Note: the PDK is modified. The flow below ran on IHP SG13G2 with a modified .lib file, in which the cells' delays, pin capacitances and power were randomly rescaled. The results are therefore not those of the original IHP SG13G2. The other PDK files (.lef, .gds, wire RC) are unchanged.

--- src/rtl/dual_lane_feeder.sv ---
// Two-lane FIFO feeder: each lane buffers DEPTH words behind a valid/ready
// handshake and pops one word per cycle into registered outputs; idle code
// (32'h1f) is driven when a lane has nothing to present and reserved-code
// words are counted.
// Ports: clk, reset_n (async low); laneN_data/valid/ready (N=0,1); flush;
// pipeline1_outputs/pipeline2_outputs, valid[1:0]; fill0/fill1; reserved_cnt.
// Option: define RESERVED_DROP_EN to drop reserved-code words instead of
// buffering them (they are still handshaken and counted).
module dual_lane_feeder #(
  parameter int DEPTH      = 4,
  parameter bit SYNC_LANES = 1'b0
) (
  input  logic                     clk,
  input  logic                     reset_n,
  input  logic [31:0]              lane0_data,
  input  logic                     lane0_valid,
  output logic                     lane0_ready,
  input  logic [31:0]              lane1_data,
  input  logic                     lane1_valid,
  output logic                     lane1_ready,
  input  logic                     flush,
  output logic [31:0]              pipeline1_outputs,
  output logic [31:0]              pipeline2_outputs,
  output logic [1:0]               valid,
  output logic [$clog2(DEPTH):0]   fill0,
  output logic [$clog2(DEPTH):0]   fill1,
  output logic [15:0]              reserved_cnt
);

  localparam int AW = $clog2(DEPTH);
  localparam int FW = AW + 1;
  localparam logic [31:0] IDLE = 32'h0000_001F;
  localparam logic [FW-1:0] FULL = FW'(DEPTH);

  logic [31:0]   r_mem [2][DEPTH];
  logic [AW-1:0] r_wp  [2];
  logic [AW-1:0] r_rp  [2];
  logic [FW-1:0] r_fill[2];
  logic [31:0]   r_out [2];
  logic [1:0]    r_vld;
  logic [15:0]   r_rcnt;

  logic [31:0] w_data [2];
  logic [1:0]  w_in_vld;
  logic [1:0]  w_ready;
  logic [1:0]  w_acc;
  logic [1:0]  w_rsv;
  logic [1:0]  w_wr;
  logic [1:0]  w_ne;
  logic [1:0]  w_pop;
  logic [16:0] w_sum;
  logic [15:0] w_rnext;

  always_comb begin
    w_data[0]   = lane0_data;
    w_data[1]   = lane1_data;
    w_in_vld    = {lane1_valid, lane0_valid};
    w_ready     = '0;
    w_acc       = '0;
    w_rsv       = '0;
    w_wr        = '0;
    w_ne        = '0;
    for (int i = 0; i < 2; i++) begin
      w_ready[i] = (r_fill[i] != FULL) && !flush;
      w_acc[i]   = w_in_vld[i] && w_ready[i];
      w_rsv[i]   = w_acc[i] && (w_data[i][4:0] == 5'h1f);
`ifdef RESERVED_DROP_EN
      w_wr[i]    = w_acc[i] && !w_rsv[i];
`else
      w_wr[i]    = w_acc[i];
`endif
      w_ne[i]    = (r_fill[i] != '0);
    end
    // lockstep mode pops only when both lanes have a head word
    if (SYNC_LANES) w_pop = {2{&w_ne}};
    else            w_pop = w_ne;
    w_sum   = {1'b0, r_rcnt} + 17'(w_rsv[0]) + 17'(w_rsv[1]);
    w_rnext = w_sum[16] ? 16'hFFFF : w_sum[15:0];
  end

  always_ff @(posedge clk or negedge reset_n) begin
    if (!reset_n) begin
      for (int i = 0; i < 2; i++) begin
        for (int j = 0; j < DEPTH; j++) r_mem[i][j] <= '0;
        r_wp[i]   <= '0;
        r_rp[i]   <= '0;
        r_fill[i] <= '0;
        r_out[i]  <= IDLE;
      end
      r_vld  <= '0;
      r_rcnt <= '0;
    end else begin
      r_rcnt <= w_rnext;
      if (flush) begin
        for (int i = 0; i < 2; i++) begin
          r_wp[i]   <= '0;
          r_rp[i]   <= '0;
          r_fill[i] <= '0;
          r_out[i]  <= IDLE;
        end
        r_vld <= '0;
      end else begin
        for (int i = 0; i < 2; i++) begin
          if (w_wr[i]) begin
            r_mem[i][r_wp[i]] <= w_data[i];
            r_wp[i] <= r_wp[i] + 1'b1;
          end
          if (w_pop[i]) begin
            r_out[i] <= r_mem[i][r_rp[i]];
            r_rp[i]  <= r_rp[i] + 1'b1;
            r_vld[i] <= 1'b1;
          end else begin
            r_out[i] <= IDLE;
            r_vld[i] <= 1'b0;
          end
          r_fill[i] <= r_fill[i] + FW'(w_wr[i]) - FW'(w_pop[i]);
        end
      end
    end
  end

  assign lane0_ready       = w_ready[0];
  assign lane1_ready       = w_ready[1];
  assign pipeline1_outputs = r_out[0];
  assign pipeline2_outputs = r_out[1];
  assign valid             = r_vld;
  assign fill0             = r_fill[0];
  assign fill1             = r_fill[1];
  assign reserved_cnt      = r_rcnt;

endmodule

--- config.mk ---
export PLATFORM = ihp-sg13g2
export DESIGN_NAME = dual_lane_feeder
export DESIGN_NICKNAME = d
export VERILOG_FILES = /design/src/rtl/dual_lane_feeder.sv
export SDC_FILE = /design/constraint.sdc
export NUM_CORES = 1
export LEC_CHECK = 0
export BUFFER_PORTS_ARGS = -buffer_cell sg13g2_buf_2
export CAP_MARGIN = 10
export CORE_MARGIN = 30
export CORE_UTILIZATION = 40
export CTS_CLUSTER_SIZE = 4
export DETAILED_ROUTE_END_ITERATION = 6
export GPL_ROUTABILITY_DRIVEN = 0
export LIB_FILES = /design/modified/sg13g2_stdcell_typ_1p20V_25C.lib
export PLACE_DENSITY = 0.57
export SYNTH_ARGS = -nofsm -noshare
export SYNTH_HDL_FRONTEND = slang
export SYNTH_SLANG_ARGS = --single-unit
--- constraint.sdc ---
create_clock -name clk -period 4.1 [get_ports clk]
set_input_delay 0.205 -clock clk [delete_from_list [all_inputs] [get_ports clk]]
set_output_delay 0.205 -clock clk [all_outputs]
set_load 0.01 [all_outputs]
--- ihp-sg13g2_excerpts/config.mk ---
# Excerpt of ihp-sg13g2/config.mk
# A value set with ?= is a default, which the design's own settings replace.
export DONT_USE_CELLS += \
sg13g2_lgcp_1 \
sg13g2_sighold \
sg13g2_slgcp_1 \
sg13g2_dfrbp_2
export IO_PLACER_V ?= Metal2
export IO_PLACER_H ?= Metal3
export MIN_ROUTING_LAYER    ?= Metal2
export MAX_ROUTING_LAYER    ?= Metal5
--- ihp-sg13g2_excerpts/tech.lef ---
# Excerpt of ihp-sg13g2/lef/sg13g2_tech.lef
LAYER Metal1
  TYPE ROUTING ;
  DIRECTION HORIZONTAL ;
  PITCH 0.42 ;
  WIDTH 0.16 ;
END Metal1
LAYER Metal2
  TYPE ROUTING ;
  DIRECTION VERTICAL ;
  PITCH 0.48 ;
  WIDTH 0.20 ;
END Metal2
LAYER Metal3
  TYPE ROUTING ;
  DIRECTION HORIZONTAL ;
  PITCH 0.42 ;
  WIDTH 0.20 ;
END Metal3
LAYER Metal4
  TYPE ROUTING ;
  DIRECTION VERTICAL ;
  PITCH 0.48 ;
  WIDTH 0.20 ;
END Metal4
LAYER Metal5
  TYPE ROUTING ;
  DIRECTION HORIZONTAL ;
  PITCH 0.42 ;
  WIDTH 0.20 ;
END Metal5
# Excerpt of ihp-sg13g2/lef/sg13g2_stdcell.lef
SITE CoreSite
  CLASS CORE ;
  SIZE 0.48 BY 3.78 ;
END CoreSite
--- ihp-sg13g2_excerpts/setRC.tcl ---
# Excerpt of ihp-sg13g2/setRC.tcl
# kohm/um and pF/um, for estimates until the routed wires are extracted.
set_layer_rc -layer Metal2 -resistance 2.53519E-03 -capacitance 1.69121E-04
set_layer_rc -layer Metal3 -resistance 1.54329E-03 -capacitance 1.82832E-04
set_layer_rc -layer Metal4 -resistance 6.31424E-04 -capacitance 1.66454E-04
set_layer_rc -layer Metal5 -resistance 6.84051E-04 -capacitance 8.57431E-05
set_wire_rc -signal -resistance 2.07259E-03 -capacitance 1.73072E-04
set_wire_rc -clock -resistance 2.48603E-03 -capacitance 1.44812E-04
--- ihp-sg13g2_excerpts/modified/cells.lib ---
/* Modified .lib (not the original IHP SG13G2 values) */
/* An excerpt, not the whole library; the values are the modified ones that the flow read. It holds,
   for a selection of cell families, the type with the most total area after synthesis of run 1.
   Some cells of the worst setup path after synthesis of run 1 are included. Delay tables are given
   for some arcs of that path, cut to the rows and columns near its slews and loads. Of an arc's
   conditions, only those that set its delay on the path are kept. The other tables are samples, cut
   to their first index points. Everything else is left out. */
/* /design/modified/sg13g2_stdcell_typ_1p20V_25C.lib (modified) */
library (sg13g2_stdcell_typ_1p20V_25C) {
  delay_model : table_lookup;
  capacitive_load_unit (1,pf);
  leakage_power_unit : "1pW";
  time_unit : "1ns";
  voltage_unit : "1V";
  nom_voltage : 1.2;
  power_lut_template (POWER_7x7ds1) {
    variable_1 : input_transition_time;
    variable_2 : total_output_net_capacitance;
  }
  lu_table_template (TIMING_DELAY_7x7ds1) {
    variable_1 : input_net_transition;
    variable_2 : total_output_net_capacitance;
  }
  power_lut_template (passive_POWER_7x1ds1) {
    variable_1 : input_transition_time;
  }
  cell (sg13g2_a21oi_1) {
    area : 9.072;
    cell_leakage_power : 184.308;
    pin (Y) {
      direction : "output";
      function : "!((A1*A2)+B1)";
    }
    pin (A1) {
      direction : "input";
      capacitance : 0.0029235;
    }
    pin (A2) {
      direction : "input";
      capacitance : 0.00295801;
    }
    pin (B1) {
      direction : "input";
      capacitance : 0.00279194;
    }
  }
  cell (sg13g2_a22oi_1) {
    area : 10.8486;
    pin (Y) {
      direction : "output";
      function : "!((A1*A2)+(B1*B2))";
      timing () {
        related_pin : "A1";
        timing_sense : negative_unate;
        timing_type : combinational;
        when : "(A2 * B1)";
        cell_fall (TIMING_DELAY_7x7ds1) {
          index_1 ("0.174, 0.3294");
          index_2 ("0.001, 0.0234, 0.039");
          values ( \
            "0.150488, 0.341826, 0.44767", \
            "0.195256, 0.434955, 0.557873" \
          );
        }
      }
    }
    pin (A1) {
      direction : "input";
      capacitance : 0.0030105;
    }
    pin (A2) {
      direction : "input";
      capacitance : 0.00300282;
    }
    pin (B1) {
      direction : "input";
      capacitance : 0.00294673;
    }
    pin (B2) {
      direction : "input";
      capacitance : 0.00292493;
    }
  }
  cell (sg13g2_and2_1) {
    area : 9.072;
    cell_leakage_power : 138.986;
    pin (X) {
      direction : "output";
      function : "(A*B)";
      internal_power () {
        related_pin : "B";
        rise_power (POWER_7x7ds1) {
          index_1 ("0.0186, 0.0966, 0.174");
          index_2 ("0.001, 0.0234, 0.039");
          values ( \
            "0.00508562, 0.00534755, 0.00534908", \
            "0.00492517, 0.00515965, 0.00522234", \
            "0.00489594, 0.0050914, 0.00511402" \
          );
        }
      }
    }
    pin (A) {
      direction : "input";
      capacitance : 0.00292394;
    }
    pin (B) {
      direction : "input";
      capacitance : 0.00291654;
    }
  }
  cell (sg13g2_and3_2) {
    area : 12.7008;
    pin (X) {
      direction : "output";
      function : "(A*B*C)";
      timing () {
        related_pin : "C";
        timing_sense : positive_unate;
        timing_type : combinational;
        cell_rise (TIMING_DELAY_7x7ds1) {
          index_1 ("0.0186, 0.0966, 0.174");
          index_2 ("0.001, 0.0468");
          values ( \
            "0.136262, 0.233174", \
            "0.168986, 0.2662", \
            "0.193928, 0.292497" \
          );
        }
      }
    }
    pin (A) {
      direction : "input";
      capacitance : 0.00293763;
    }
    pin (B) {
      direction : "input";
      capacitance : 0.00290255;
    }
    pin (C) {
      direction : "input";
      capacitance : 0.00290702;
    }
  }
  cell (sg13g2_buf_1) {
    area : 7.2576;
    cell_leakage_power : 103.698;
    pin (X) {
      direction : "output";
      function : "A";
    }
    pin (A) {
      direction : "input";
      capacitance : 0.0024671;
    }
  }
  cell (sg13g2_buf_4) {
    area : 14.5152;
    pin (X) {
      direction : "output";
      function : "A";
      timing () {
        related_pin : "A";
        timing_sense : positive_unate;
        timing_type : combinational;
        cell_rise (TIMING_DELAY_7x7ds1) {
          index_1 ("0.0966, 0.174");
          index_2 ("0.001, 0.0936");
          values ( \
            "0.137326, 0.231012", \
            "0.173324, 0.270027" \
          );
        }
      }
    }
    pin (A) {
      direction : "input";
      capacitance : 0.00403534;
    }
  }
  cell (sg13g2_dfrbpq_1) {
    area : 48.9888;
    cell_leakage_power : 474.78;
    pin (Q) {
      direction : "output";
      function : "IQ";
      timing () {
        related_pin : "CLK";
        timing_sense : non_unate;
        timing_type : rising_edge;
        cell_rise (TIMING_DELAY_7x7ds1) {
          index_1 ("0.0186, 0.0966");
          index_2 ("0.0234, 0.039");
          values ( \
            "0.383292, 0.458229", \
            "0.449284, 0.524422" \
          );
        }
      }
    }
    pin (CLK) {
      direction : "input";
      capacitance : 0.0025758;
      internal_power () {
        rise_power (passive_POWER_7x1ds1) {
          index_1 ("0.0186, 0.0966, 0.174");
          values ( \
            "0.0108259, 0.0104473, 0.0104732" \
          );
        }
      }
    }
    pin (D) {
      direction : "input";
      capacitance : 0.00132025;
    }
    pin (RESET_B) {
      direction : "input";
      capacitance : 0.00473059;
    }
    ff (IQ,IQN) {
      clear : "RESET_B'";
      clocked_on : "CLK";
      next_state : "D";
    }
  }
  cell (sg13g2_inv_1) {
    area : 5.4432;
    cell_leakage_power : 74.3438;
    pin (Y) {
      direction : "output";
      function : "!(A)";
      timing () {
        related_pin : "A";
        timing_sense : negative_unate;
        timing_type : combinational;
        cell_rise (TIMING_DELAY_7x7ds1) {
          index_1 ("0.0186, 0.0966");
          index_2 ("0.001, 0.0234");
          values ( \
            "0.0255002, 0.105272", \
            "0.0493934, 0.15795" \
          );
        }
      }
    }
    pin (A) {
      direction : "input";
      capacitance : 0.00278143;
    }
  }
  cell (sg13g2_mux2_1) {
    area : 18.144;
    cell_leakage_power : 263.583;
    pin (X) {
      direction : "output";
      function : "(!S*A0)+(S*A1)";
      timing () {
        related_pin : "S";
        timing_sense : negative_unate;
        timing_type : combinational;
        when : "(A0 * !A1)";
        cell_fall (TIMING_DELAY_7x7ds1) {
          index_1 ("0.0186, 0.0966");
          index_2 ("0.001, 0.0234, 0.039");
          values ( \
            "0.141379, 0.208778, 0.245627", \
            "0.175432, 0.242757, 0.279731" \
          );
        }
      }
      internal_power () {
        related_pin : "S";
        rise_power (POWER_7x7ds1) {
          index_1 ("0.0186, 0.0966, 0.174");
          index_2 ("0.001, 0.0234, 0.039");
          values ( \
            "0.00653527, 0.00680931, 0.00682911", \
            "0.00646951, 0.00672965, 0.00677169", \
            "0.00644705, 0.00665621, 0.00670056" \
          );
        }
      }
    }
    pin (A0) {
      direction : "input";
      capacitance : 0.00325324;
    }
    pin (A1) {
      direction : "input";
      capacitance : 0.00337499;
    }
    pin (S) {
      direction : "input";
      capacitance : 0.00590886;
    }
  }
  cell (sg13g2_nand2_1) {
    area : 7.2576;
    cell_leakage_power : 125.118;
    pin (Y) {
      direction : "output";
      function : "!(A*B)";
      timing () {
        related_pin : "A";
        timing_sense : negative_unate;
        timing_type : combinational;
        cell_rise (TIMING_DELAY_7x7ds1) {
          index_1 ("0.0186, 0.0966");
          index_2 ("0.001, 0.0234");
          values ( \
            "0.0231724, 0.0885975", \
            "0.0445797, 0.132103" \
          );
        }
      }
    }
    pin (A) {
      direction : "input";
      capacitance : 0.00320338;
    }
    pin (B) {
      direction : "input";
      capacitance : 0.00330571;
    }
  }
  cell (sg13g2_nor2_1) {
    area : 7.2576;
    cell_leakage_power : 107.801;
    pin (Y) {
      direction : "output";
      function : "!(A+B)";
    }
    pin (A) {
      direction : "input";
      capacitance : 0.00337515;
    }
    pin (B) {
      direction : "input";
      capacitance : 0.00324016;
    }
  }
  cell (sg13g2_nor2_2) {
    area : 10.8864;
    pin (Y) {
      direction : "output";
      function : "!(A+B)";
      timing () {
        related_pin : "A";
        timing_sense : negative_unate;
        timing_type : combinational;
        cell_fall (TIMING_DELAY_7x7ds1) {
          index_1 ("0.174, 0.3294");
          index_2 ("0.001, 0.0234");
          values ( \
            "0.0921098, 0.17489", \
            "0.119931, 0.234385" \
          );
        }
      }
    }
    pin (A) {
      direction : "input";
      capacitance : 0.00644169;
    }
    pin (B) {
      direction : "input";
      capacitance : 0.0062208;
    }
  }
  cell (sg13g2_o21ai_1) {
    area : 9.072;
    cell_leakage_power : 159.566;
    pin (Y) {
      direction : "output";
      function : "!((A1+A2)*B1)";
      timing () {
        related_pin : "A2";
        timing_sense : negative_unate;
        timing_type : combinational;
        cell_rise (TIMING_DELAY_7x7ds1) {
          index_1 ("0.0966, 0.174");
          index_2 ("0.001, 0.0234, 0.039");
          values ( \
            "0.0975661, 0.279711, 0.399285", \
            "0.120482, 0.318342, 0.438402" \
          );
        }
      }
    }
    pin (A1) {
      direction : "input";
      capacitance : 0.00273096;
    }
    pin (A2) {
      direction : "input";
      capacitance : 0.00270589;
    }
    pin (B1) {
      direction : "input";
      capacitance : 0.0025998;
    }
  }
  cell (sg13g2_or2_1) {
    area : 9.072;
    cell_leakage_power : 85.0223;
    pin (X) {
      direction : "output";
      function : "(A+B)";
      timing () {
        related_pin : "A";
        timing_sense : positive_unate;
        timing_type : combinational;
        cell_rise (TIMING_DELAY_7x7ds1) {
          index_1 ("0.0186, 0.0966");
          index_2 ("0.001, 0.0234");
          values ( \
            "0.0586214, 0.127235", \
            "0.0972716, 0.166429" \
          );
        }
      }
    }
    pin (A) {
      direction : "input";
      capacitance : 0.00244406;
    }
    pin (B) {
      direction : "input";
      capacitance : 0.00227415;
    }
  }
  cell (sg13g2_xnor2_1) {
    area : 14.5152;
    cell_leakage_power : 153.866;
    pin (Y) {
      direction : "output";
      function : "!(A^B)";
      timing () {
        related_pin : "A";
        timing_sense : non_unate;
        timing_type : combinational;
        cell_rise (TIMING_DELAY_7x7ds1) {
          index_1 ("0.0186, 0.0966, 0.174");
          index_2 ("0.001, 0.0234, 0.039");
          values ( \
            "0.0870338, 0.298264, 0.442155", \
            "0.1311, 0.349733, 0.494206", \
            "0.158476, 0.394187, 0.539909" \
          );
        }
      }
    }
    pin (A) {
      direction : "input";
      capacitance : 0.00528448;
    }
    pin (B) {
      direction : "input";
      capacitance : 0.00478301;
    }
  }
}
# results with the modified .lib
Word-level counts from Yosys, hierarchy flattened

Cells that the tools add are included.
W data, S select, Z words.

Reduce and logical (&&, ||, !) cells: 17
Add/sub/neg operators: 10
Muxes and demuxes: 26
$lt $le $gt $ge: 6
Bitwise gates (word level): 5
Equal/unequal tests: 4

Operators with widths:

| operator              | count |
|---|---|
| $bwmux W128           | 2 |
| $mux W32              | 8 |
| $bmux W32 S2          | 2 |
| $demux W32 S2         | 2 |
| $mux W64              | 1 |
| $add A16 B1 Y17       | 1 |
| $add A17 B1 Y17       | 1 |
| $mux W16              | 1 |
| $ge A3 B3 Y1 const B  | 4 |
| $not A2 Y3            | 4 |
| $eq A5 B5 Y1 const B  | 2 |
| $mux W2               | 5 |
| $add A2 B1 Y2 const B | 4 |
| $logic_and A1 B1 Y1   | 8 |
| $mux W4               | 2 |
| $reduce_bool A2 Y1    | 4 |
| $add A3 B1 Y3         | 2 |
| $lt A3 B1 Y1 const B  | 2 |
| $mux W6               | 1 |
| $ne A3 B3 Y1 const B  | 2 |
| $reduce_bool A3 Y1    | 2 |
| $sub A3 B1 Y3         | 2 |
| $reduce_and A2 Y1     | 2 |
| $mux W1               | 2 |
| other kinds (2)       | 2 |

Flip-flop bits (word level): 352
Logic and storage cells: 86
Output and inout port bits: 90

Logic depth before layout (Yosys ltp)

Gate-level depths: netlist of run 1.

Depth after elaboration: 7
Gate-level depth with buffers: 9

Least setup slack after synthesis of run 1

No wires, ideal clock.

Path kind: register to register
Start: register r_fill (netlist bit fill1[0])
End: register r_rcnt[12] (netlist: reserved_cnt[12])
Setup slack: 2.105 ns
Stages on the path, launching flop included: 9
Data arrival time: 1.782 ns
Path through: dfrbpq_1 nor2_2 a21oi_2 a22oi_1 o21ai_1 buf_4 buf_16 and3_2 mux2_1

Cells in the longest elaborated chain, start to end: 6

RTL lines:

| item                             | line | source |
|---|---|---|
| start: declaration               | 38   | `logic [FW-1:0] r_fill[2];` |
| start signal: indexed assignment | 116  | `r_fill[i] <= r_fill[i] + FW'(w_wr[i]) - FW'(w_pop[i]);` |
| $ne A3 B3 Y1                     | 64   | `w_ready[i] = (r_fill[i] != FULL) && !flush;` |
| $logic_and A1 B1 Y1              | 64   |  |
| $logic_and A1 B1 Y1              | 65   | `w_acc[i] = w_in_vld[i] && w_ready[i];` |
| $logic_and A1 B1 Y1              | 66   | `w_rsv[i] = w_acc[i] && (w_data[i][4:0] == 5'h1f);` |
| $add A17 B1 Y17                  | 77   | `w_sum = {1'b0, r_rcnt} + 17'(w_rsv[0]) + 17'(w_rsv[1]);` |
| $mux W16                         | 78   | `w_rnext = w_sum[16] ? 16'hFFFF : w_sum[15:0];` |
| via w_rnext[12]                  | 52   | `logic [15:0] w_rnext;` |
| end signal: assignment           | 93   | `r_rcnt <= w_rnext;` |
| end: declaration                 | 41   | `logic [15:0] r_rcnt;` |

The timed path passes the listed nets, and every way through them passes these cells.
A chain may end at the register's enable or synchronous reset.

Worst setup path after layout of run 1

Start: register r_fill (netlist bit fill1[0])
End: register r_mem[124] in the netlist's numbering

Cells in the longest elaborated chain, start to end: 4

RTL lines:

| item                               | line | source |
|---|---|---|
| $ne A3 B3 Y1                       | 64   |  |
| $logic_and A1 B1 Y1                | 64   |  |
| $logic_and A1 B1 Y1                | 65   |  |
| $reduce_and A2 Y1 (no source line) | -    |  |
| end signal: indexed assignment     | 105  | `r_mem[i][r_wp[i]] <= w_data[i];` |
| end: declaration                   | 35   | `logic [31:0] r_mem [2][DEPTH];` |

Every way passes these cells.

Use of the excerpt's cells after synthesis of run 1

Cells by type:

| cell type        | count | area of all instances (sq um) |
|---|---|---|
| dfrbpq_1         | 352   | 17,244.1 |
| mux2_1           | 253   | 4,590.4 |
| and2_1           | 60    | 544.3 |
| buf_1            | 48    | 348.4 |
| nor2_1           | 25    | 181.4 |
| o21ai_1          | 19    | 172.4 |
| nand2_1          | 22    | 159.7 |
| a21oi_1          | 14    | 127.0 |
| inv_1            | 21    | 114.3 |
| xnor2_1          | 5     | 72.6 |
| or2_1            | 4     | 36.3 |
| buf_4            | 2     | 29.0 |
| nor2_2           | 2     | 21.8 |
| and3_2           | 1     | 12.7 |
| a22oi_1          | 1     | 10.8 |
| other types (17) | 132   | 3,224.2 |
| all cells        | 961   | 26,889.4 |

Worst setup path after synthesis of run 1, arc by arc

No wires, ideal clock.

Path kind: register to register
Clock arrival at the launching flip-flop: 0.0000 ns

Arcs:

| cell type | pins     | edges        | input transition (ns) | fanout | load (pF) | arc delay (ns) | output arrival (ns) |
|---|---|---|---|---|---|---|---|
| dfrbpq_1  | CLK -> Q | rise -> rise | 0.0000                | 6      | 0.0283    | 0.3911         | 0.3911 |
| nor2_2    | A -> Y   | rise -> fall | 0.2124                | 4      | 0.0150    | 0.1557         | 0.5469 |
| a21oi_2   | A2 -> Y  | fall -> rise | 0.1049                | 8      | 0.0274    | 0.2525         | 0.7994 |
| a22oi_1   | A1 -> Y  | rise -> fall | 0.2212                | 3      | 0.0090    | 0.2374         | 1.0368 |
| o21ai_1   | A2 -> Y  | fall -> rise | 0.1725                | 1      | 0.0042    | 0.1483         | 1.1851 |
| buf_4     | A -> X   | rise -> rise | 0.1122                | 4      | 0.0348    | 0.1790         | 1.3640 |
| buf_16    | A -> X   | rise -> rise | 0.0662                | 10     | 0.0315    | 0.1038         | 1.4678 |
| and3_2    | C -> X   | rise -> rise | 0.0293                | 2      | 0.0088    | 0.1572         | 1.6250 |
| mux2_1    | S -> X   | rise -> fall | 0.0532                | 1      | 0.0013    | 0.1575         | 1.7825 |

Data arrival time: 1.7825 ns
Data required time: 3.8873 ns
Setup slack: 2.1048 ns

# results with the modified .lib
==> results of run 1 <==
==> cells in the final DEF, fill, tap and decap left out <==
cell type / count
sg13g2_and2_1: 60
sg13g2_nor4_1: 1
sg13g2_buf_8: 1
sg13g2_buf_1: 123
sg13g2_mux2_1: 253
sg13g2_a21oi_1: 14
sg13g2_nand4_1: 3
sg13g2_nand2b_1: 4
sg13g2_buf_2: 165
sg13g2_a22oi_1: 1
sg13g2_xor2_1: 3
sg13g2_nor2_2: 2
sg13g2_and3_2: 1
sg13g2_mux4_1: 64
sg13g2_buf_16: 112
sg13g2_nand2b_2: 1
sg13g2_xnor2_1: 5
sg13g2_nor3_1: 11
sg13g2_nand3b_1: 4
sg13g2_inv_1: 21
sg13g2_nand2_1: 22
sg13g2_nand3_1: 9
sg13g2_nor2_1: 25
sg13g2_o21ai_1: 19
sg13g2_a21o_1: 2
sg13g2_dlygate4sd3_1: 65
sg13g2_and3_1: 7
sg13g2_and4_1: 3
sg13g2_a21oi_2: 2
sg13g2_or2_1: 4
sg13g2_dfrbpq_1: 352
sg13g2_nor2b_1: 4
==> worst max-delay path by stage <==
stage / from / end / slack (ps) / depth (start not counted)
after floorplan: fill1[0]$_DFF_PN0_ / reserved_cnt[12]$_DFF_PN0_ / 2100 / 8
after global routing: fill1[0]$_DFF_PN0_ / r_mem[107]$_DFFE_PN0P_ / 1000 / 6
after CTS: fill1[0]$_DFF_PN0_ / r_mem[113]$_DFFE_PN0P_ / 1270 / 6
final: fill1[0]$_DFF_PN0_ / r_mem[124]$_DFFE_PN0P_ / 1370 / 6
after global placement: fill1[0]$_DFF_PN0_ / r_mem[121]$_DFFE_PN0P_ / 1270 / 6
after detailed placement: fill1[0]$_DFF_PN0_ / r_mem[123]$_DFFE_PN0P_ / 1300 / 6
==> layout make-up <==
type / count / area (um^2) / share of cell area, %
Clock buffer: 113 / 5104 / 14.64
Timing Repair Buffer: 353 / 3451 / 9.895
Sequential cell: 352 / 17240 / 49.45
Multi-Input combinational cell: 524 / 8961 / 25.70
Inverter: 21 / 114.3 / 0.3278
==> power groups by stage <==
stage / Clock (mW) / Combinational (mW) / Sequential, mW
3_3_place_gp: 0 / 0.698 / 5.77
2_1_floorplan: 0 / 0.474 / 5.69
4_1_cts: 6.01 / 0.757 / 5.74
3_5_place_dp: 0 / 0.708 / 5.77
6_report: 5.98 / 0.743 / 5.73
5_1_grt: 6.15 / 0.823 / 5.78
==> synthesized netlist by cell type (all sizes together) <==
cell type,instances
and2,60
nand2,22
and4,3
nor2,27
o21ai,19
buf,64
nand4,3
inv,21
dfrbpq,352
nand3,9
mux2,253
nor4,1
nand2b,5
xor2,3
or2,4
and3,8
nand3b,4
a21oi,16
nor2b,4
nor3,11
xnor2,5
a22oi,1
mux4,64
a21o,2
==> through the flow <==
stage          power, mW  utilization [%]  hold WS, ps  worst slack, ps  cell area [um^2]
2_1_floorplan      6.160                -        367.1             2105             26890
3_3_place_gp       6.463            43.17        435.5             1267             28710
3_5_place_dp       6.474            43.17        446.0             1302             28710
4_1_cts            12.51            52.44        11.23             1268             34870
5_1_grt            12.76            52.44        9.827            999.5             34870
6_report           12.45            52.44        49.73             1373             34870
==> kinds of logic (layout without fill, tap and decap cells) <==
logic type      after synthesis  count (layout)  synth area share [%]
mux                         317             317                 26.14
flops                       352             352                 64.13
compound gates               38              38                 1.356
xor+xnor                      8               8                0.4318
buf+inv                      85             487                 2.544
simple gates                161             161                 5.398
==> worst max-delay path, delay by kind of cell (launching register included) <==
kind            cells  cell delay [ps]
compound gates      1              320
flops               1              410
mux                 1              220
simple gates        2             1040
buf+inv             2              530
==> registers in the layout, summed over array words and instances (netlist names), 3 cells and up <==
name               cells
fill1                  3
pipeline2_outputs     32
r_rp                   4
r_wp                   4
reserved_cnt          16
pipeline1_outputs     32
fill0                  3
r_mem                256
==> metal layers <==
metal	track usage, %	share of wire (%)
Metal2	15.12	53
Metal4	0	0.73
Metal3	10.73	46
Metal5	0	0
==> results.md, run 1 <==
- Outcome: finished with violations
- Failing checks: max-fanout violations
- Cells taking the most area after synthesis: sg13g2_dfrbpq_1 64%, sg13g2_mux2_1 17%, sg13g2_mux4_1 9.1%
- Global-route wire length before repair: 75.60 mm
- Number of vias per cell after detailed routing: 6.431
- Total overflow reported by the global router: 0
- Worst Clk Skew: 7.412 ps
- Ratio of final minimum period to clock period: 66.51%
- Core area: 66,500 um^2
- Antenna cells: 0
- First drt pass iteration count: 4
- Global-route usage over all layers: 6.358%
- Net switching fraction of the power: 15.83%
- Crit end category: register
- Comb power frac: 6.0%
- Max Clock Freq: 366.7 MHz
- Number of max-fanout violations in the final report: 1
- Floorplan die height: 319.3 um
- Wire length on Metal2: 26.21 mm
- Worst min-delay path startpoint: lane0_valid
- Fraction of layout instances using a drive strength above 1: 20.84%
- Resized cells post-CTS: 0
- Num ports: 159
- Worst reg-to-reg setup slack: 1370 ps
- Metal4 Wirelength: 361 um
- Hpwl dp: 35.72 mm
- Number of flip-flops and latches in the synthesized netlist: 352
- Syn Nets: 1,030
- Worst voltage drop across the vdd grid: 3.132 mV
- Avg Cell Area, Syn: 27.98 um^2
- Internal cell power: 10.48 mW
- Clock transition at path regs: 20 ps
- Class of the most critical hold timing path: in -> reg
- Final hold violations: 0
- Starting Density: 40.43%
- Die extent in x: 319.3 um
- Clock share of power: 48.0%
- Post-detailed-route count of antenna-violating nets: 0
- Non-Filler Instances: 1,363
- Hold path cells: 3
- Final setup violation count: 0
- Max transition margin: 55.80%
- Master cell of the clock root buffer: sg13g2_buf_8
- Setup TNS after final layout: 0 ps
- Placed Cells incl. Taps: 1,185
- Synth top area share: 64.13%
- Iteration-0 DRC count of the detailed router: 274
- Switching power total: 1.970 mW
- Kind of launch point of the worst setup path: register
- Portion of the post-synthesis area used by sequential elements: 64.13%
- Arrival time at the worst endpoint: 3050 ps
- Total Metal3 wirelength after detailed routing: 22.70 mm
- Required time of the critical path: 4430 ps
- Per-cell routed wire length: 36.15 um
- Total Routed Length: 49.27 mm
- Vias after detailed routing: 8,765
- Largest fanout of any net on the critical path: 8
- Warning count from the yosys run: 1
- Highest cell delay on the worst timing path: 870 ps
- Minimum clock period: 2727 ps
- Source-to-sink clock delay at the later pin of the worst-skew pair: 540 ps
- Cells after synthesis: 961
- Leakage: 2664 nW
- Cell-by-cell trace of the critical path: nor2_2 -> a21oi_2 -> inv_1 -> nor3_1 -> buf_1 -> mux2_1
- Setup fix buffers added after clock tree synthesis: 0
- Rows: 68
- Cell area after technology mapping: 26,890 um^2
- Reg2reg path depth: 6
- Pwr/cell area: 356.9 nW/um^2
- Seq pwr share: 46.0%
- Number of global-route vias before repair: 10,210
- Dominant cell type by area after synthesis: sg13g2_dfrbpq_1
- Pin count of the biggest net entering global routing: 17
- Worst setup path category: reg -> reg
- Number of slew-limit violations in the final report: 0
- Die area: 101,900 um^2
- Launching point of the worst reg2reg path: fill1[0]$_DFF_PN0_
- Remaining DRCs: 0
- Initial antenna violation count: 0
- Endpoint of the lowest-slack register-to-register path: r_mem[124]$_DFFE_PN0P_
- Hold buffers post-CTS: 65
- Clock Path Buffers: 3
- Clock buffers created by TritonCTS: 105
- Tapcell count: 0
- Slowest stage cell on the critical path: sg13g2_nor3_1
- Number of library cell types mapped by synthesis: 32
- RSZ-0062 raised after global routing: false
- Count of buffers from port buffering: 158
- Transition time of the tightest slew-check pin: 1108 ps
- Filler Cells Inserted: 3,343
- Max capacitance violation total: 0
- Net total in the final layout: 1,426
- Destination of the worst hold path: fill0[0]$_DFF_PN0_
- CTS tree: done
- Number of sinks on the clock net: 352
- H-tree lvl count: 4
- Growth of design area from synthesis to finish: 29.70%
No activity file was read; power rests on OpenSTA's default activity.
==> run 2: changes to the inputs <==
--- a/config.mk
+++ b/config.mk
@@ -13,7 +13,7 @@
 export DETAILED_ROUTE_END_ITERATION = 6
 export GPL_ROUTABILITY_DRIVEN = 0
 export LIB_FILES = /design/modified/sg13g2_stdcell_typ_1p20V_25C.lib
-export PLACE_DENSITY = 0.57
+export PLACE_DENSITY = 0.59
 export SYNTH_ARGS = -nofsm -noshare
 export SYNTH_HDL_FRONTEND = slang
 export SYNTH_SLANG_ARGS = --single-unit
==> constraint.sdc (replaced) <==
create_clock -name clk -period 2.5 [get_ports clk]
set_input_delay 0.125 -clock clk [delete_from_list [all_inputs] [get_ports clk]]
set_output_delay 0.125 -clock clk [all_outputs]
set_load 0.01 [all_outputs]
# results with the modified .lib
==> results.md, run 2 (synthesis gave the netlist of run 1 again) <==
- Total Routed Length: 49.63 mm (was 49.27 mm)
- Worst slack, placed: 107.7 ps (was 1302 ps)
- Antenna cells: 0 (unchanged)
- Number of max-fanout violations in the final report: 1 (unchanged)
- Num ports: 159 (unchanged)
- Number of sinks on the clock net: 352 (unchanged)
- Max Clock Freq: 449.8 MHz (was 366.7 MHz)
- Clock buffers created by TritonCTS: 105 (unchanged)
- Setup TNS after final layout: 0 ps (unchanged)
- Max capacitance violation total: 0 (unchanged)
- Reg2reg path depth: 6 (unchanged)
- Master cell of the clock root buffer: sg13g2_buf_8 (unchanged)
- Die extent in x: 319.3 um (unchanged)
- Minimum clock period: 2223 ps (was 2727 ps)
- Clock transition at path regs: 30 ps (was 20 ps)
- Remaining DRCs: 0 (unchanged)
- Ratio of final minimum period to clock period: 88.92% (was 66.51%)
- Iteration-0 DRC count of the detailed router: 313 (was 274)
- Global-route wire length before repair: 75.70 mm (was 75.60 mm)
- Source-to-sink clock delay at the later pin of the worst-skew pair: 530 ps (was 540 ps)
- Count of buffers from port buffering: 158 (unchanged)
- Highest cell delay on the worst timing path: 470 ps (was 870 ps)
- Power, Total: 20.42 mW (was 12.45 mW)
- Tapcell count: 0 (unchanged)
- Fraction of layout instances using a drive strength above 1: 22.40% (was 20.84%)
- Starting Density: 40.43% (unchanged)
- CTS tree: done (unchanged)
- Hpwl dp: 36.40 mm (was 35.72 mm)
- Required time of the critical path: 2820 ps (was 4430 ps)
- Failing checks: max-fanout violations (unchanged)
- Pwr/cell area: 578.5 nW/um^2 (was 356.9 nW/um^2)
- Transition time of the tightest slew-check pin: 698.1 ps (was 1108 ps)
- Crit end category: register (unchanged)
- Final worst slack: 277.0 ps (was 1373 ps)
- Floorplan die height: 319.3 um (unchanged)
- Most frequent standard cell in the layout excluding fill and tap cells: sg13g2_dfrbpq_1 (unchanged)
- Worst reg-to-reg setup slack: 280 ps (was 1370 ps)
- Post-detailed-route count of antenna-violating nets: 0 (unchanged)
- Arrival time at the worst endpoint: 2550 ps (was 3050 ps)
- Area of all placed cells without fillers: 35,300 um^2 (was 34,870 um^2)
- Leakage: 2636 nW (was 2664 nW)
- Vias after detailed routing: 8,768 (was 8,765)
- Worst setup path category: reg -> reg (unchanged)
- Outcome: finished with violations (unchanged)
- Max transition margin: 72.16% (was 55.80%)
- Launching point of the worst reg2reg path: fill0[0]$_DFF_PN0_ (was fill1[0]$_DFF_PN0_)
- Slowest stage cell on the critical path: sg13g2_nand3_1 (was sg13g2_nor3_1)
- Per-cell routed wire length: 35.63 um (was 36.15 um)
- Number of slew-limit violations in the final report: 0 (unchanged)
- Core area: 66,500 um^2 (unchanged)
- Top reg by flops: r_mem (unchanged)
- Number of global-route vias before repair: 10,060 (was 10,210)
- Pin count of the biggest net entering global routing: 17 (unchanged)
- H-tree lvl count: 4 (unchanged)
- RSZ-0062 raised after global routing: false (unchanged)
- Growth of design area from synthesis to finish: 31.28% (was 29.70%)
- Endpoint of the lowest-slack register-to-register path: r_mem[150]$_DFFE_PN0P_ (was r_mem[124]$_DFFE_PN0P_)
- Worst voltage drop across the vdd grid: 9.651 mV (was 3.132 mV)
- Highest-count cells in the layout ignoring fill and taps: 352 x sg13g2_dfrbpq_1, 253 x sg13g2_mux2_1, 181 x sg13g2_buf_2 (was 352 x sg13g2_dfrbpq_1, 253 x sg13g2_mux2_1, 165 x sg13g2_buf_2)
- Global-route usage over all layers: 6.391% (was 6.358%)
- Final hold violations: 0 (unchanged)
- Clock Path Buffers: 3 (unchanged)
- Class of the most critical hold timing path: in -> async (was in -> reg)
- Largest fanout of any net on the critical path: 7 (was 8)
- Tightest hold margin: 276.0 ps (was 49.73 ps)
- Rows: 68 (unchanged)
- Cell-by-cell trace of the critical path: nor2_2 -> a21oi_2 -> nand3_1 -> buf_1 -> buf_2 -> mux2_1 (was nor2_2 -> a21oi_2 -> inv_1 -> nor3_1 -> buf_1 -> mux2_1)
- Net total in the final layout: 1,456 (was 1,426)
- Kind of launch point of the worst setup path: register (unchanged)
- First drt pass iteration count: 4 (unchanged)
- Flip-flop count of the largest register, all copies and words added: 256 (unchanged)
- Initial antenna violation count: 0 (unchanged)
- Die area: 101,900 um^2 (unchanged)
- Total overflow reported by the global router: 0 (unchanged)
- Placed Instance Area: 29,080 um^2 (was 28,710 um^2)
- Worst Clk Skew: 10.35 ps (was 7.412 ps)
- Number of vias per cell after detailed routing: 6.294 (was 6.431)
- Final setup violation count: 0 (unchanged)
[run 2: cell count changes in the layout (fill, tap and decap cells not counted), sizes merged]
| cell | change |
|---|---|
| dlygate4sd3 | +2 |
| buf | +28 |
[run 2: worst max-delay path: cells and delay by family (launching register included)]
family,cells,cell delay [ps]
muxes,1,160
AOI/OAI and AO/OA,1,300
and+or+nand+nor,2,630
buffers and inverters,2,520
DFF,1,410
[run 2: where the power goes]
part	internal (mW)	total (mW)	switching [mW]
combinational	0.759	1.24	0.477
sequential	8.97	9.39	0.423
clock	7.46	9.79	2.32
total	17.2	20.4	3.22
[run 2: per-layer routing]
metal | vias to the layer above | track usage [%] | routed length (um)
Metal1 | 4681 | - | -
Metal2 | 4050 | 15.41 | 27150
Metal3 | 35 | 10.48 | 22110
Metal4 | 2 | 0.1618 | 365
Metal5 | - | 0 | 1
[run 2: how the worst max path moves through the flow]
stage | from | endpoint | slack [ps] | depth (start not counted)
after floorplan | fill1[0]$_DFF_PN0_ | reserved_cnt[12]$_DFF_PN0_ | 500 | 8
after detailed placement | fill0[1]$_DFF_PN0_ | reserved_cnt[6]$_DFF_PN0_ | 110 | 7
after CTS | fill0[0]$_DFF_PN0_ | reserved_cnt[5]$_DFF_PN0_ | 110 | 7
after global routing | fill1[1]$_DFF_PN0_ | r_mem[124]$_DFFE_PN0P_ | 30 | 7
final | fill0[0]$_DFF_PN0_ | r_mem[150]$_DFFE_PN0P_ | 280 | 6
after global placement | fill0[0]$_DFF_PN0_ | reserved_cnt[9]$_DFF_PN0_ | 240 | 7
[run 2: final cells by class]
class,count,area [um^2]
Fill cell,3311,31200
Inverter,21,114.3
Clock buffer,113,5104
Sequential cell,352,17240
Multi-Input combinational cell,524,8961
Timing Repair Buffer,383,3876
[run 2: per-stage QoR]
stage | utilization, % | instances
after floorplan | - | 961
after global placement | 43.72 | 1210
after detailed placement | 43.72 | 1210
after CTS | 53.04 | 1390
after global routing | 53.08 | 1393
final | 53.08 | 1393
[run 2: timing repair]
| item | 4_1_cts | 5_1_grt |
|---|---|---|
| hold buffers | 67 | 0 |
| endpoints found under the hold margin | 263 | 0 |
| setup buffers | 0 | 3 |
| resized for setup | 0 | 0 |
| endpoints found under the setup margin | 0 | 12 |
==> run 3: changes to the inputs <==
--- a/config.mk
+++ b/config.mk
@@ -5,6 +5,7 @@
 export SDC_FILE = /design/constraint.sdc
 export NUM_CORES = 1
 export LEC_CHECK = 0
+export ABC_CLOCK_PERIOD_IN_PS = 2500
 export BUFFER_PORTS_ARGS = -buffer_cell sg13g2_buf_2
 export CAP_MARGIN = 10
 export CORE_MARGIN = 30
@@ -12,8 +13,10 @@
 export CTS_CLUSTER_SIZE = 4
 export DETAILED_ROUTE_END_ITERATION = 6
 export GPL_ROUTABILITY_DRIVEN = 0
+export HOLD_SLACK_MARGIN = 0.06
 export LIB_FILES = /design/modified/sg13g2_stdcell_typ_1p20V_25C.lib
 export PLACE_DENSITY = 0.59
+export RECOVER_POWER = 50
 export SYNTH_ARGS = -nofsm -noshare
 export SYNTH_HDL_FRONTEND = slang
 export SYNTH_SLANG_ARGS = --single-unit
# results with the modified .lib
==> results.md, run 3 (synthesis gave the netlist of run 1 again) <==
- Reg2reg path depth: 7 (was 6)
- Count of buffers from port buffering: 158 (unchanged)
- Clock buffers created by TritonCTS: 105 (unchanged)
- Minimum clock period: 2243 ps (was 2223 ps)
- Die area: 101,900 um^2 (unchanged)
- H-tree lvl count: 4 (unchanged)
- Worst setup path category: reg -> reg (unchanged)
- Worst Clk Skew: 10.23 ps (was 10.35 ps)
- RSZ-0062 raised after global routing: false (unchanged)
- Antenna cells: 0 (unchanged)
- Number of sinks on the clock net: 352 (unchanged)
- Die extent in x: 319.3 um (unchanged)
- Total overflow reported by the global router: 0 (unchanged)
- Resized cells post-CTS: 0 (unchanged)
- Remaining DRCs: 0 (unchanged)
- Starting Density: 40.43% (unchanged)
- Source-to-sink clock delay at the later pin of the worst-skew pair: 530 ps (about the same)
- Crit end category: register (unchanged)
- Number of global-route vias before repair: 10,060 (unchanged)
- Vias after detailed routing: 8,760 (was 8,768)
- Flip-flop count of the largest register, all copies and words added: 256 (unchanged)
- Setup TNS after final layout: 0 ps (unchanged)
- Final hold violations: 0 (unchanged)
- Number of gates on the worst path with buffers counted: 7 (was 6)
- Hpwl dp: 36.40 mm (unchanged)
- Worst voltage drop across the vdd grid: 9.662 mV (was 9.651 mV)
- Clock transition at path regs: 30 ps (about the same)
- Max transition margin: 72.54% (was 72.16%)
- Num ports: 159 (unchanged)
- Kind of cell with the highest combined delay on the critical path: buffers and inverters (was simple AND/OR/NAND/NOR gates)
- Leakage: 2636 nW (about the same)
- Growth of design area from synthesis to finish: 30.88% (was 31.28%)
- Post-detailed-route count of antenna-violating nets: 0 (unchanged)
- Arrival time at the worst endpoint: 2560 ps (was 2550 ps)
- Failing checks: max-fanout violations (unchanged)
- Slowest stage cell on the critical path: sg13g2_dfrbpq_1 (was sg13g2_nand3_1)
- Pwr/cell area: 580.0 nW/um^2 (was 578.5 nW/um^2)
- Total Routed Length: 49.54 mm (was 49.63 mm)
- Number of max-fanout violations in the final report: 1 (unchanged)
- Required time of the critical path: 2820 ps (about the same)
- Largest fanout of any net on the critical path: 8 (was 7)
- CTS tree: done (unchanged)
- Hold path cells: 3
- First drt pass iteration count: 4 (unchanged)
- Ratio of final minimum period to clock period: 89.72% (was 88.92%)
- Fin util: 52.92% (was 53.08%)
- Number of vias per cell after detailed routing: 6.289 (was 6.294)
- Per-cell routed wire length: 35.56 um (was 35.63 um)
- Floorplan die height: 319.3 um (unchanged)
- Placed Instance Area: 29,080 um^2 (unchanged)
- Class of the most critical hold timing path: in -> reg (was in -> async)
- Top reg by flops: r_mem (unchanged)
- Number of slew-limit violations in the final report: 0 (unchanged)
- Outcome: finished with violations (unchanged)
- Most frequent standard cell in the layout excluding fill and tap cells: sg13g2_dfrbpq_1 (unchanged)
- Rows: 68 (unchanged)
- Max Clock Freq: 445.8 MHz (was 449.8 MHz)
- Max capacitance violation total: 0 (unchanged)
- Tapcell count: 0 (unchanged)
- Pin count of the biggest net entering global routing: 17 (unchanged)
- Global-route wire length before repair: 75.70 mm (unchanged)
- Net total in the final layout: 1,456 (unchanged)
- Core area: 66,500 um^2 (unchanged)
- Master cell of the clock root buffer: sg13g2_buf_8 (unchanged)
- Iteration-0 DRC count of the detailed router: 293 (was 313)
- Fraction of layout instances using a drive strength above 1: 18.81% (was 22.40%)
- Cell-by-cell trace of the critical path: nor2_2 -> a21oi_2 -> inv_1 -> nor3_1 -> buf_4 -> buf_1 -> mux2_1 (was nor2_2 -> a21oi_2 -> nand3_1 -> buf_1 -> buf_2 -> mux2_1)
- Clock Path Buffers: 3 (unchanged)
- Buffers & Inverters on Critical Path: 3 (was 2)
- Area of all placed cells without fillers: 35,190 um^2 (was 35,300 um^2)
- Initial antenna violation count: 0 (unchanged)
- Highest cell delay on the worst timing path: 420 ps (was 470 ps)
- Final setup violation count: 0 (unchanged)
- Kind of launch point of the worst setup path: register (unchanged)
- Highest-count cells in the layout ignoring fill and taps: 352 x sg13g2_dfrbpq_1, 253 x sg13g2_mux2_1, 173 x sg13g2_buf_1 (was 352 x sg13g2_dfrbpq_1, 253 x sg13g2_mux2_1, 181 x sg13g2_buf_2)
- Global-route usage over all layers: 6.391% (unchanged)
- Transition time of the tightest slew-check pin: 688.7 ps (was 698.1 ps)
[run 3: final cells by class]
cell class,count,area (um^2)
multi-input cells,524,8961
repair buffers,383,3770
flip-flops and latches,352,17240
clock buffers,113,5104
inverters,21,114.3
fillers,3336,31310
[run 3: power breakdown]
part	switching, mW	total [mW]	internal (mW)
clock	2.33	9.79	7.46
combinational	0.477	1.23	0.749
sequential	0.422	9.39	8.97
total	3.22	20.4	17.2
[run 3: final timing paths]
kind | start | end | slack (ps)
setup / recovery | fill1[0]$_DFF_PN0_ | r_mem[126]$_DFFE_PN0P_ | 260
hold / removal | lane1_data[7] | r_mem[71]$_DFFE_PN0P_ | 320
setup reg to reg | fill1[0]$_DFF_PN0_ | r_mem[126]$_DFFE_PN0P_ | 260
hold reg to reg | r_mem[160]$_DFFE_PN0P_ | r_mem[160]$_DFFE_PN0P_ | 460
max in group asynchronous | reset_n | r_mem[32]$_DFFE_PN0P_ | 1250
min in group asynchronous | reset_n | r_mem[153]$_DFFE_PN0P_ | 430
[run 3: tightest hold or removal path, stage by stage]
cell and delay, ps:
sg13g2_dlygate4sd3_1 440, sg13g2_buf_2 120, sg13g2_mux2_1 110
[run 3: repair_timing]
action,4_1_cts,5_1_grt
setup buffers,0,3
hold buffers,67,0
endpoints found under the setup margin,0,12
hold endpoints to repair,263,0
[run 3: stage by stage]
stage                     hold slack [ps]  setup slack, ps  instances  total power [mW]
final                               323.7            257.0       1393             20.41
after CTS                           238.1            111.2       1390             20.52
after detailed placement            378.3            107.7       1210             10.63
after global routing                271.7            30.51       1393             20.93
after floorplan                     287.1            504.8        961             10.10
after global placement              379.8            239.7       1210             10.61
[run 3: per-layer routing]
layer,GRT usage (%),routed length (um)
Metal4,0.1618,451
Metal2,15.41,27020
Metal3,10.48,22060
Metal5,0,1
